### src/rtl/rv32i_mem_arbiter.sv
// Two-requester (fetch / load-store) arbiter onto a single-word memory bus.
// One transaction in flight; handles lane placement, load extension, alignment errors and bus timeout.
module rv32i_mem_arbiter #(
  parameter int TIMEOUT = 255,
  parameter int ADDR_W  = 32
) (
  input  logic              clk,
  input  logic              reset,
  input  logic              if_req,
  input  logic [ADDR_W-1:0] if_addr,
  output logic              if_ready,
  output logic              if_valid,
  output logic [31:0]       if_rdata,
  output logic              if_err,
  input  logic              ls_req,
  input  logic              ls_we,
  input  logic [2:0]        ls_funct3,
  input  logic [ADDR_W-1:0] ls_addr,
  input  logic [31:0]       ls_wdata,
  output logic              ls_ready,
  output logic              ls_done,
  output logic [31:0]       ls_rdata,
  output logic              ls_err,
  output logic              mem_req,
  output logic              mem_we,
  output logic [ADDR_W-1:0] mem_addr,
  output logic [3:0]        mem_wstrb,
  output logic [31:0]       mem_wdata,
  input  logic [31:0]       mem_rdata,
  input  logic              mem_ready
);

  localparam int CNT_W = (TIMEOUT < 2) ? 1 : $clog2(TIMEOUT + 1);
  localparam logic GNT_IF = 1'b0;
  localparam logic GNT_LS = 1'b1;

  typedef enum logic [1:0] {IDLE, BUS, RESP} state_t;

  function automatic logic [31:0] load_ext(input logic [2:0] f3, input logic [1:0] off,
                                           input logic [31:0] w);
    logic signed [7:0]  b;
    logic signed [15:0] h;
    logic [31:0]        r;
    case (off)
      2'd0:    b = w[7:0];
      2'd1:    b = w[15:8];
      2'd2:    b = w[23:16];
      default: b = w[31:24];
    endcase
    h = off[1] ? w[31:16] : w[15:0];
    case (f3)
      3'b000:  r = 32'(b);
      3'b100:  r = {24'd0, b};
      3'b001:  r = 32'(h);
      3'b101:  r = {16'd0, h};
      default: r = w;
    endcase
    return r;
  endfunction

  function automatic logic [3:0] store_strb(input logic [2:0] f3, input logic [1:0] off);
    logic [3:0] s;
    case (f3)
      3'b000:  s = 4'b0001 << off;
      3'b001:  s = off[1] ? 4'b1100 : 4'b0011;
      default: s = 4'b1111;
    endcase
    return s;
  endfunction

  function automatic logic [31:0] store_data(input logic [2:0] f3, input logic [31:0] d);
    logic [31:0] r;
    case (f3)
      3'b000:  r = {4{d[7:0]}};
      3'b001:  r = {2{d[15:0]}};
      default: r = d;
    endcase
    return r;
  endfunction

  // Fetches are checked as word loads (funct3 010).
  function automatic logic access_err(input logic we, input logic [2:0] f3, input logic [1:0] off);
    logic e;
    if (we) begin
      case (f3)
        3'b000:  e = 1'b0;
        3'b001:  e = off[0];
        3'b010:  e = (off != 2'b00);
        default: e = 1'b1;
      endcase
    end else begin
      case (f3)
        3'b000, 3'b100: e = 1'b0;
        3'b001, 3'b101: e = off[0];
        3'b010:         e = (off != 2'b00);
        default:        e = 1'b1;
      endcase
    end
    return e;
  endfunction

  state_t            state_q, state_d;
  logic              last_grant_q, last_grant_d;
  logic              gnt_q, gnt_d;
  logic [CNT_W-1:0]  cnt_q, cnt_d;
  logic [ADDR_W-1:0] addr_q, addr_d;
  logic [1:0]        off_q, off_d;
  logic [2:0]        f3_q, f3_d;
  logic              we_q, we_d;
  logic [3:0]        strb_q, strb_d;
  logic [31:0]       wdata_q, wdata_d;
  logic [31:0]       rdata_q, rdata_d;
  logic              err_q, err_d;

  logic              grant_ls;
  logic [ADDR_W-1:0] sel_addr;
  logic [2:0]        sel_f3;
  logic              sel_we;

  always_comb begin
    state_d      = state_q;
    last_grant_d = last_grant_q;
    gnt_d        = gnt_q;
    cnt_d        = cnt_q;
    addr_d       = addr_q;
    off_d        = off_q;
    f3_d         = f3_q;
    we_d         = we_q;
    strb_d       = strb_q;
    wdata_d      = wdata_q;
    rdata_d      = rdata_q;
    err_d        = err_q;
    if_ready     = 1'b0;
    ls_ready     = 1'b0;

    // Under contention the requester not granted last time wins.
    grant_ls = ls_req && (!if_req || last_grant_q == GNT_IF);
    sel_addr = grant_ls ? ls_addr : if_addr;
    sel_f3   = grant_ls ? ls_funct3 : 3'b010;
    sel_we   = grant_ls && ls_we;

    case (state_q)
      IDLE: begin
        if_ready = !if_req || !grant_ls;
        ls_ready = !ls_req || grant_ls;
        if (if_req || ls_req) begin
          gnt_d        = grant_ls;
          last_grant_d = grant_ls;
          addr_d       = {sel_addr[ADDR_W-1:2], 2'b00};
          off_d        = sel_addr[1:0];
          f3_d         = sel_f3;
          we_d         = sel_we;
          strb_d       = sel_we ? store_strb(sel_f3, sel_addr[1:0]) : 4'b0000;
          wdata_d      = sel_we ? store_data(sel_f3, ls_wdata) : 32'd0;
          cnt_d        = '0;
          rdata_d      = 32'd0;
          if (access_err(sel_we, sel_f3, sel_addr[1:0])) begin
            err_d   = 1'b1;
            state_d = RESP;
          end else begin
            err_d   = 1'b0;
            state_d = BUS;
          end
        end
      end
      BUS: begin
        if (mem_ready) begin
          err_d   = 1'b0;
          state_d = RESP;
          if (gnt_q == GNT_IF) rdata_d = mem_rdata;
          else if (we_q)       rdata_d = 32'd0;
          else                 rdata_d = load_ext(f3_q, off_q, mem_rdata);
        end else if (cnt_q == CNT_W'(TIMEOUT - 1)) begin
          err_d   = 1'b1;
          rdata_d = 32'd0;
          state_d = RESP;
        end else begin
          cnt_d = cnt_q + 1'b1;
        end
      end
      RESP:    state_d = IDLE;
      default: state_d = IDLE;
    endcase
  end

  always_ff @(posedge clk) begin
    if (reset) begin
      state_q      <= IDLE;
      last_grant_q <= GNT_IF;
      cnt_q        <= '0;
    end else begin
      state_q      <= state_d;
      last_grant_q <= last_grant_d;
      cnt_q        <= cnt_d;
    end
    gnt_q   <= gnt_d;
    addr_q  <= addr_d;
    off_q   <= off_d;
    f3_q    <= f3_d;
    we_q    <= we_d;
    strb_q  <= strb_d;
    wdata_q <= wdata_d;
    rdata_q <= rdata_d;
    err_q   <= err_d;
  end

  // Bus and response outputs are forced to zero outside their owning state.
  always_comb begin
    mem_req   = (state_q == BUS);
    mem_we    = mem_req && we_q;
    mem_addr  = mem_req ? addr_q : '0;
    mem_wstrb = mem_req ? strb_q : 4'b0000;
    mem_wdata = mem_req ? wdata_q : 32'd0;
    if_valid  = (state_q == RESP) && (gnt_q == GNT_IF);
    ls_done   = (state_q == RESP) && (gnt_q == GNT_LS);
    if_rdata  = if_valid ? rdata_q : 32'd0;
    if_err    = if_valid && err_q;
    ls_rdata  = ls_done ? rdata_q : 32'd0;
    ls_err    = ls_done && err_q;
  end

endmodule

### config.mk
export PLATFORM = asap7
export DESIGN_NAME = rv32i_mem_arbiter
export DESIGN_NICKNAME = d
export VERILOG_FILES = /design/src/rtl/rv32i_mem_arbiter.sv
export SDC_FILE = /design/constraint.sdc
export NUM_CORES = 1
export LEC_CHECK = 0
export BUFFER_PORTS_ARGS = -buffer_cell BUFx4_ASAP7_75t_R
export CAP_MARGIN = 15
export CELL_PAD_IN_SITES_DETAIL_PLACEMENT = 2
export CELL_PAD_IN_SITES_GLOBAL_PLACEMENT = 2
export CORE_MARGIN = 1.2
export CORE_UTILIZATION = 33
export CORNER = TC
export CTS_CLUSTER_SIZE = 12
export DETAILED_ROUTE_END_ITERATION = 10
export PLACE_DENSITY_LB_ADDON = 0.1
export SLEW_MARGIN = 10
export SYNTH_ARGS = -nofsm -noshare
export SYNTH_HDL_FRONTEND = slang
export SYNTH_SLANG_ARGS = --single-unit
### constraint.sdc
# times in ps, capacitances in fF
create_clock -name clk -period 690 [get_ports clk]
set_clock_uncertainty 15 [all_clocks]
set_input_delay 207 -clock clk [delete_from_list [all_inputs] [get_ports clk]]
set_output_delay 207 -clock clk [all_outputs]
set_load 0.5 [all_outputs]
==> results.cfg, run 1 <==
[finish]
drive_above_1_share = 0.428
multiInputGateArea_um2 = 58.3
finalNetCount = 1235
layout.area.seq_um2 = 34.1
n_antenna_cell = 0
utilization = 0.450
area_delta_synth_final_pct = 33.9
fillers = 1995

[floorplanning]
dieArea_um2 = 397
start_util = 0.336
dieHeight_um = 19.9
core_area_um2 = 301
num_rows = 64
io_pins = 277
die_w_um = 19.9

[placed_design]
dp_hpwl_um = 2500
place_worst_setup_slack_ps = 143
portBuffers = 274
gp_congestion = 0.538

[yosys]
synth_top_cell_by_area = DFFHQNx1
synth_compound_area_frac = 0.283
synthFlopType = DFFHQNx1
synth_area_per_cell_um2 = 0.118
yosysSeqAreaShare = 0.337
synth-xor-area-share = 0.00317
ys_warn_count = 1
synthTopCellsByCount = DFFHQNx1, AO21x1, NOR2x1
synth_area_um2 = 101
async_flop_share = 0
yosys.cell_types.count = 39
synth_fa_ha_area_frac = 0
syn_inst = 860
synth_most_common_cell = DFFHQNx1
yosys.area_share.simple = 0.290
yosysTopAreaCellShare = 0.337
synth_comb_area_leader = simple AND/OR/NAND/NOR gates
ys_ff_latch = 117
synth_area_leaders = DFFHQNx1, AO21x1, NOR2x1, AND2x2, AND3x1

[global_routing]
grt_use_m2 = 0.202
grt_most_used_layer = M2
grt_usage = 0.0991
grt.overflow.total = 0
grt_max_degree = 65
m4_usage = 0.0520
first_global_vias = 9027
grt_pass1_wl_um = 4920
grt_util_m3 = 0.200

[timing]
setup_viol = 0
hold_viol_final = 0
tightest_slew_ps = 266
fin_crit_ps = 607
relSlewSlack = 0.169
fin_setup_tns_ps = 0
rsz0062_at_grt = no
finalCritPeriodShare = 0.879
final_max_slew_viol_count = 0
fmax_mhz = 1650
hold_ws_ps = 43.7
fin_ws_ps = 83.5

[pwr]
p_switching_mw = 0.219
ir_drop_mv = 2.10
p_clk_frac = 0.371
intPower_mw = 0.524
cellPowerDensity_mw_per_mm2 = 5480
seq_power_share = 0.369
switching_share = 0.294
combinationalPowerShare = 0.260
p_leak_nw = 136

[cts]
hold_buffers = 0
cts.htree.levels = 4
cts_buffers = 17
cts_resized = 0
cts_root_buffer = BUFx4
clockBufferDepth = 2
post-cts-setup-buffer-count = 0
clock_latency_ps = 84
cts_tree = built
cts.sinks = 117
clkTransAtPathRegs_ps = 17

[drt]
via_count = 8848
drtIter0Drc = 207
wire_per_inst_um = 2.65
wl_m2_um = 1230
drc = 0
postRouteAntennaNets = 0
viasPerCell = 7.14
route.m3.wl_um = 1530
wl_m4_um = 367
dr.pass1.iters = 4
wl_um = 3280

[critical_path]
crit_path_end_kind = primary output
critPathArrivalTime_ps = 385
crit_type = reg -> out
r2r-start = state_q[0]
cp.required_ps = 468
cp_max_fo = 42
start_kind = flop
rr_worst_depth = 8
reg2reg_to = rdata_q[16]
r2r_setup_slack_ps = 275

[min_path]
min_path_type = reg -> reg
whs_path_depth = 1
min_to = rdata_q[26]
hold_start = rdata_q[26]

[outcome]
status = finished clean

[flow_run]
maxCapViolations = 0
-- flip-flops by register name, indices dropped and copies added, names as in the netlist, 2 cells and up --
register,cells
addr_q,30
rdata_q,32
wdata_q,32
state_q,2
cnt_q,8
strb_q,4
f3_q,3
off_q,2
-- layout by cell type, fill, tap and decap left out, types with 2 or more instances in the layout --
cell and n:
BUFx10 17, INVx5 2, OAI22x1 2, INVx6 3, BUFx3 7, NOR2x1 100
AND3x1 56, TIELOx1 2, AO21x1 112, BUFx6f 5, AO32x1 24, OA21x2 46
NAND2x1 55, INVx1 78, AO222x2 19, INVx3 2, OR3x1 20, OAI21x1 18
OR2x2 15, BUFx24 4, AOI21x1 2, BUFx4 275, DFFHQNx1 117, AND2x2 65
OR4x1 5, AO22x1 27, AND4x1 10, OA211x2 5
-- cell families (layout without fill, tap and decap cells) --
logic type | count (synthesis) | count (layout)
XOR/XNOR | 2 | 2
buffers and inverters | 147 | 397
AND/OR/NAND/NOR | 331 | 331
flip-flops | 117 | 117
AO/OA/AOI/OAI | 262 | 262
other | 1 | 2
-- power by group through the flow --
stage	clock network, mW	logic (mW)	registers (mW)
after detailed placement	0	0.194	0.281
final	0.275	0.193	0.274
after global placement	0	0.193	0.280
after floorplan	0	0.151	0.274
after CTS	0.279	0.195	0.274
after global routing	0.285	0.204	0.276
-- worst max path at each step --
stage	from	end	slack (ps)	cells past startpoint
finish	state_q[0]	ls_rdata[31]	83	6
global route	state_q[0]	mem_req	64	6
CTS	state_q[0]	ls_rdata[22]	84	6
detailed placement	if_req	ls_ready	143	5
global placement	if_req	ls_ready	145	5
floorplan	ls_req	if_ready	156	4
-- worst max-delay path, cell delays in order (launching register included) --
cell,delay (ps)
DFFHQNx1,71
INVx1,20
BUFx6f,31
OR3x1,66
BUFx6f,43
NOR2x1,19
BUFx4,27
-- per-layer routing --
layer | share of wire | vias to the layer above
M6 | 0 | 0
M1 | - | 3446
M7 | 0 | -
M2 | 0.37 | 4783
M5 | 0.045 | 0
M3 | 0.47 | 478
M4 | 0.11 | 141
-- final cells by class --
type,count,area share
multi-input combinational,595,0.430
sequential,117,0.252
timing repair buffer,286,0.216
clock buffer,24,0.0406
tap,128,0.0275
inverter,79,0.0256
clock inverter,8,0.00753
tie,2,0.000645
-- stage by stage --
stage	area, µm²	power (mW)	cells
after CTS	136	0.748	1239
final	136	0.743	1239
after global routing	136	0.765	1239
after detailed placement	129	0.475	1207
after global placement	129	0.473	1207
after floorplan	101	0.424	861
(Power assumes the default switching activity.)
==> run 2: changes to the inputs <==
--- a/config.mk
+++ b/config.mk
@@ -5,15 +5,17 @@
 export SDC_FILE = /design/constraint.sdc
 export NUM_CORES = 1
 export LEC_CHECK = 0
+export ABC_AREA = 1
 export BUFFER_PORTS_ARGS = -buffer_cell BUFx4_ASAP7_75t_R
 export CAP_MARGIN = 15
 export CELL_PAD_IN_SITES_DETAIL_PLACEMENT = 2
 export CELL_PAD_IN_SITES_GLOBAL_PLACEMENT = 2
 export CORE_MARGIN = 1.2
-export CORE_UTILIZATION = 33
+export CORE_UTILIZATION = 34
 export CORNER = TC
 export CTS_CLUSTER_SIZE = 12
 export DETAILED_ROUTE_END_ITERATION = 10
+export GPL_ROUTABILITY_DRIVEN = 0
 export PLACE_DENSITY_LB_ADDON = 0.1
 export SLEW_MARGIN = 10
 export SYNTH_ARGS = -nofsm -noshare
==> run 2 against run 1 <==
  * Final area increased by 7.4%
  * Sequential power is 7% lower
  * Die area up 7.1%
  * Register-to-register slack got worse by 120 ps
  * Via count rose by 5.3%
  * Worst hold slack got worse by 6.9 ps
  * Area after synthesis rose by 11%
  * Sequential share of layout area down 1.7 points
  * First-iteration DRC count down 14%
  * Critical path type unchanged
  * Largest cell class unchanged
  * Largest power group unchanged
  * Combinational power rose by 15%
  * Power increased by 1.4%
  * Routed wire length increased by 3.8%
==> results.cfg, run 2 <==
[yosys]
yosys.cell_types.count = 25
synth_area_leaders = DFFHQNx1, OAI21x1, NAND2x1, AND2x2, AO21x1
synthTopCellsByCount = INVx1, DFFHQNx1, NAND2x1
synth_most_common_cell = INVx1
ys_warn_count = 1
async_flop_share = 0
synth_top_cell_by_area = DFFHQNx1
ys_ff_latch = 117
yosysTopAreaCellShare = 0.303
synth_area_per_cell_um2 = 0.110
yosysSeqAreaShare = 0.303
syn_inst = 1022
synth_area_um2 = 113
synthFlopType = DFFHQNx1

[finish]
mostFrequentLayoutCell = BUFx4
reg_top3 = rdata_q x32, wdata_q x32, addr_q x30
drive_above_1_share = 0.368
final_cell_mix = BUFx4, INVx1, DFFHQNx1, NAND2x1, OAI21x1
fin_cells = 1398
utilization = 0.450
finalNetCount = 1391
area_delta_synth_final_pct = 29.3
fillers = 2248
stdcell_area_um2 = 146
n_antenna_cell = 0

[critical_path]
cp_max_fo = 34
crit_type = reg -> out
reg2reg_to = cnt_q[1]
cp.required_ps = 468
crit_path_end_kind = primary output
r2r_setup_slack_ps = 150
critPathArrivalTime_ps = 408
rr_worst_depth = 8
r2r-start = state_q[1]
start_kind = flop

[pwr]
switching_share = 0.316
cellPowerDensity_mw_per_mm2 = 5170
finalPower_mw = 0.753
combinationalPowerShare = 0.295
ir_drop_mv = 1.97
p_leak_nw = 147
seq_power_share = 0.340
intPower_mw = 0.515
p_switching_mw = 0.238
p_clk_frac = 0.364

[drt]
viasPerCell = 6.67
wl_m4_um = 259
drtIter0Drc = 177
dr.pass1.iters = 4
drc = 0
route.m3.wl_um = 1580
wl_m2_um = 1360
postRouteAntennaNets = 0
wire_per_inst_um = 2.43
via_count = 9319
wl_um = 3400

[floorplanning]
core_area_um2 = 323
start_util = 0.348
dieArea_um2 = 425
io_pins = 277
die_w_um = 20.6
num_rows = 66
dieHeight_um = 20.6

[cts]
cts_resized = 0
cts_root_buffer = BUFx4
cts.htree.levels = 4
clkTransAtPathRegs_ps = 16
post-cts-setup-buffer-count = 0
cts.sinks = 117
cts_tree = built
clockBufferDepth = 2
clock_latency_ps = 87
cts_buffers = 17
hold_buffers = 0

[timing]
final_max_slew_viol_count = 0
fin_setup_tns_ps = 0
fin_crit_ps = 630
finalCritPeriodShare = 0.913
fmax_mhz = 1590
tightest_slew_ps = 243
setup_viol = 0
rsz0062_at_grt = no
relSlewSlack = 0.241
hold_viol_final = 0

[global_routing]
grt_pass1_wl_um = 5200
grt.overflow.total = 0
grt_max_degree = 70
first_global_vias = 9482
grt_usage = 0.0970

[min_path]
min_to = wdata_q[15]
whs_path_depth = 1
min_path_type = reg -> reg
hold_start = wdata_q[15]

[flow_run]
maxCapViolations = 0

[placed_design]
placed_cell_area_um2 = 139
portBuffers = 274
dp_hpwl_um = 2610
dpl.cell_count = 1367

[outcome]
status = finished clean
## run 2: power groups by stage
stage | combinational (mW) | clock (mW) | sequential [mW]
after floorplan | 0.184 | 0 | 0.258
after global placement | 0.223 | 0 | 0.262
after detailed placement | 0.224 | 0 | 0.263
after CTS | 0.225 | 0.278 | 0.257
after global routing | 0.236 | 0.284 | 0.258
final | 0.222 | 0.274 | 0.256
## run 2: critical path, cell delays in order (launching register included)
cell      delay, ps
DFFHQNx1         79
INVx1            33
AND3x1          118
AND2x2           48
BUFx4            25
## run 2: cells by family after synthesis
| family | after synthesis | synth area share |
|---|---|---|
| simple gates | 369 | 0.295 |
| compound gates | 299 | 0.285 |
| buf+inv | 236 | 0.116 |
| flops | 117 | 0.303 |
| other cells | 1 | 0.000388 |
## run 2: worst max-delay path by stage
stage                    to  slack (ps)  cells after the start   start
3_5_place_dp       cnt_q[1]         106                      8  if_req
2_1_floorplan      if_ready         139                      5  ls_req
4_1_cts        ls_rdata[12]          52                      4   gnt_q
6_report       ls_rdata[14]          60                      4   gnt_q
3_3_place_gp       cnt_q[1]         113                      8  if_req
5_1_grt        ls_rdata[14]          33                      4   gnt_q
## run 2: per-layer routing
layer / part of all wire / GRT usage / vias to the layer above
M3: 0.46 / 0.192 / 432
M4: 0.076 / 0.0369 / 175
M6: 0 / 0 / 0
M1: - / - / 3717
M5: 0.059 / 0.0390 / 0
M7: 0 / 0 / -
M2: 0.40 / 0.206 / 4995
## run 2: metrics by stage
| step | setup slack (ps) | hold WS, ps |
|---|---|---|
| after floorplan | 139 | 35.0 |
| after global placement | 113 | 36.8 |
| after detailed placement | 106 | 37.1 |
| after CTS | 52.1 | 37.1 |
| after global routing | 33.3 | 38.4 |
| final | 59.7 | 36.7 |
## run 2: cell type report
cell class                      count  area (µm²)  area share
Multi-Input combinational cell    668        65.4       0.449
Sequential cell                   117        34.1       0.234
Timing Repair Buffer              279        28.4       0.195
Inverter                          169        7.55      0.0519
Clock buffer                       25        5.72      0.0392
Tap cell                          132        3.85      0.0264
Clock inverter                      6       0.525     0.00360
Tie cell                            2      0.0875    0.000601
==> run 3: changes to the inputs <==
--- a/config.mk
+++ b/config.mk
@@ -16,7 +16,7 @@
 export CTS_CLUSTER_SIZE = 12
 export DETAILED_ROUTE_END_ITERATION = 10
 export GPL_ROUTABILITY_DRIVEN = 0
-export PLACE_DENSITY_LB_ADDON = 0.1
+export PLACE_DENSITY = 0.89
 export SLEW_MARGIN = 10
 export SYNTH_ARGS = -nofsm -noshare
 export SYNTH_HDL_FRONTEND = slang
==> constraint.sdc (replaced) <==
# times in ps, capacitances in fF
create_clock -name clk -period 690 [get_ports clk]
set_clock_uncertainty 15 [all_clocks]
set_input_delay 207 -clock clk [delete_from_list [all_inputs] [get_ports clk]]
set_output_delay 207 -clock clk [all_outputs]
set_load 2 [all_outputs]
==> run 3 against run 2 <==
  * Sequential cell count did not move
  * Largest power group unchanged
  * Maximum frequency up 4.0%
  * Sequential power about the same
==> results.cfg, run 3 (synthesis results as in run 2) <==
[outcome]
status = finished clean

[pwr]
p_leak_nw = 147
p_switching_mw = 0.254
switching_share = 0.332
seq_power_share = 0.336
ir_drop_mv = 2.25
combinationalPowerShare = 0.298
intPower_mw = 0.510
p_clk_frac = 0.367
cellPowerDensity_mw_per_mm2 = 5220

[critical_path]
cp.required_ps = 468
r2r_setup_slack_ps = 230
cp_max_fo = 34
critPathArrivalTime_ps = 384
crit_path_end_kind = primary output
crit_type = reg -> out
start_kind = flop

[global_routing]
grt_max_degree = 70
first_global_vias = 9504
grt_usage = 0.0989
grt.overflow.total = 0
grt_pass1_wl_um = 5340

[min_path]
min_path_type = reg -> reg

[floorplanning]
num_rows = 66
io_pins = 277
die_w_um = 20.6
start_util = 0.348
dieArea_um2 = 425
core_area_um2 = 323
dieHeight_um = 20.6

[flow_run]
maxCapViolations = 0

[cts]
clkTransAtPathRegs_ps = 18
clock_latency_ps = 85
hold_buffers = 0
cts.htree.levels = 4
post-cts-setup-buffer-count = 0
clockBufferDepth = 2
cts.sinks = 117
cts_resized = 0
cts_buffers = 17
cts_tree = built
cts_root_buffer = BUFx4

[placed_design]
place_worst_setup_slack_ps = 129
placed_cell_area_um2 = 140
portBuffers = 274
dp_hpwl_um = 2720

[drt]
postRouteAntennaNets = 0
dr.pass1.iters = 4
wire_per_inst_um = 2.51
viasPerCell = 6.75
wl_um = 3510
drtIter0Drc = 123
via_count = 9448
drc = 0

[finish]
fillers = 2178
n_antenna_cell = 0
layout.area.seq_um2 = 34.1
reg_top3 = rdata_q x32, wdata_q x32, addr_q x30
finalNetCount = 1392
area_delta_synth_final_pct = 30.1
mostFrequentLayoutCell = BUFx4
stdcell_area_um2 = 147
multiInputGateArea_um2 = 65.4
final_cell_mix = BUFx4, INVx1, DFFHQNx1, NAND2x1, OAI21x1
drive_above_1_share = 0.369

[timing]
fin_ws_ps = 83.9
hold_viol_final = 0
tightest_slew_ps = 238
relSlewSlack = 0.255
setup_viol = 0
fin_crit_ps = 606
rsz0062_at_grt = no
fin_setup_tns_ps = 0
finalCritPeriodShare = 0.878
fmax_mhz = 1650
final_max_slew_viol_count = 0
==> run 3: layout make-up <==
class | count | area share
Clock buffer | 22 | 0.0363
Clock inverter | 10 | 0.0117
Tap cell | 132 | 0.0263
Inverter | 169 | 0.0515
Tie cell | 2 | 0.000597
Multi-Input combinational cell | 668 | 0.446
Timing Repair Buffer | 280 | 0.194
Sequential cell | 117 | 0.233
==> run 3: critical path, stage by stage, from the launching register on <==
cell and delay [ps]:
DFFHQNx1 83, AND3x1 123, AND2x2 48, BUFx4 26
==> run 3: metal layers <==
metal / vias up / track usage / wire length (µm)
M1: 3720 / - / -
M2: 5071 / 0.205 / 1360
M3: 478 / 0.203 / 1700
M4: 179 / 0.0390 / 279
M5: 0 / 0.0326 / 178
M6: 0 / 0 / 0
M7: - / 0 / 0
==> run 3: power by group through the flow <==
stage                     Combinational (mW)  Sequential [mW]  Clock, mW
after global routing                   0.240            0.258      0.290
after CTS                              0.230            0.257      0.283
after detailed placement               0.228            0.263          0
after global placement                 0.225            0.263          0
after floorplan                        0.188            0.258          0
final                                  0.227            0.257      0.280
==> run 3: metrics by stage <==
step / instances / util / total power, mW / hold WS (ps)
floorplan: 1023 / - / 0.445 / 35.0
global placement: 1368 / 0.431 / 0.488 / 36.9
detailed placement: 1368 / 0.431 / 0.492 / 37.2
CTS: 1400 / 0.453 / 0.769 / 37.2
global route: 1400 / 0.453 / 0.787 / 38.5
finish: 1400 / 0.453 / 0.764 / 37.0
==> run 3: final timing paths <==
path               startpoint           end  cells after the start
setup / recovery   state_q[0]  if_rdata[14]                      3
hold / removal    wdata_q[11]   wdata_q[11]                      1
setup reg to reg   state_q[0]   rdata_q[12]                      8
hold reg to reg   wdata_q[11]   wdata_q[11]                      1
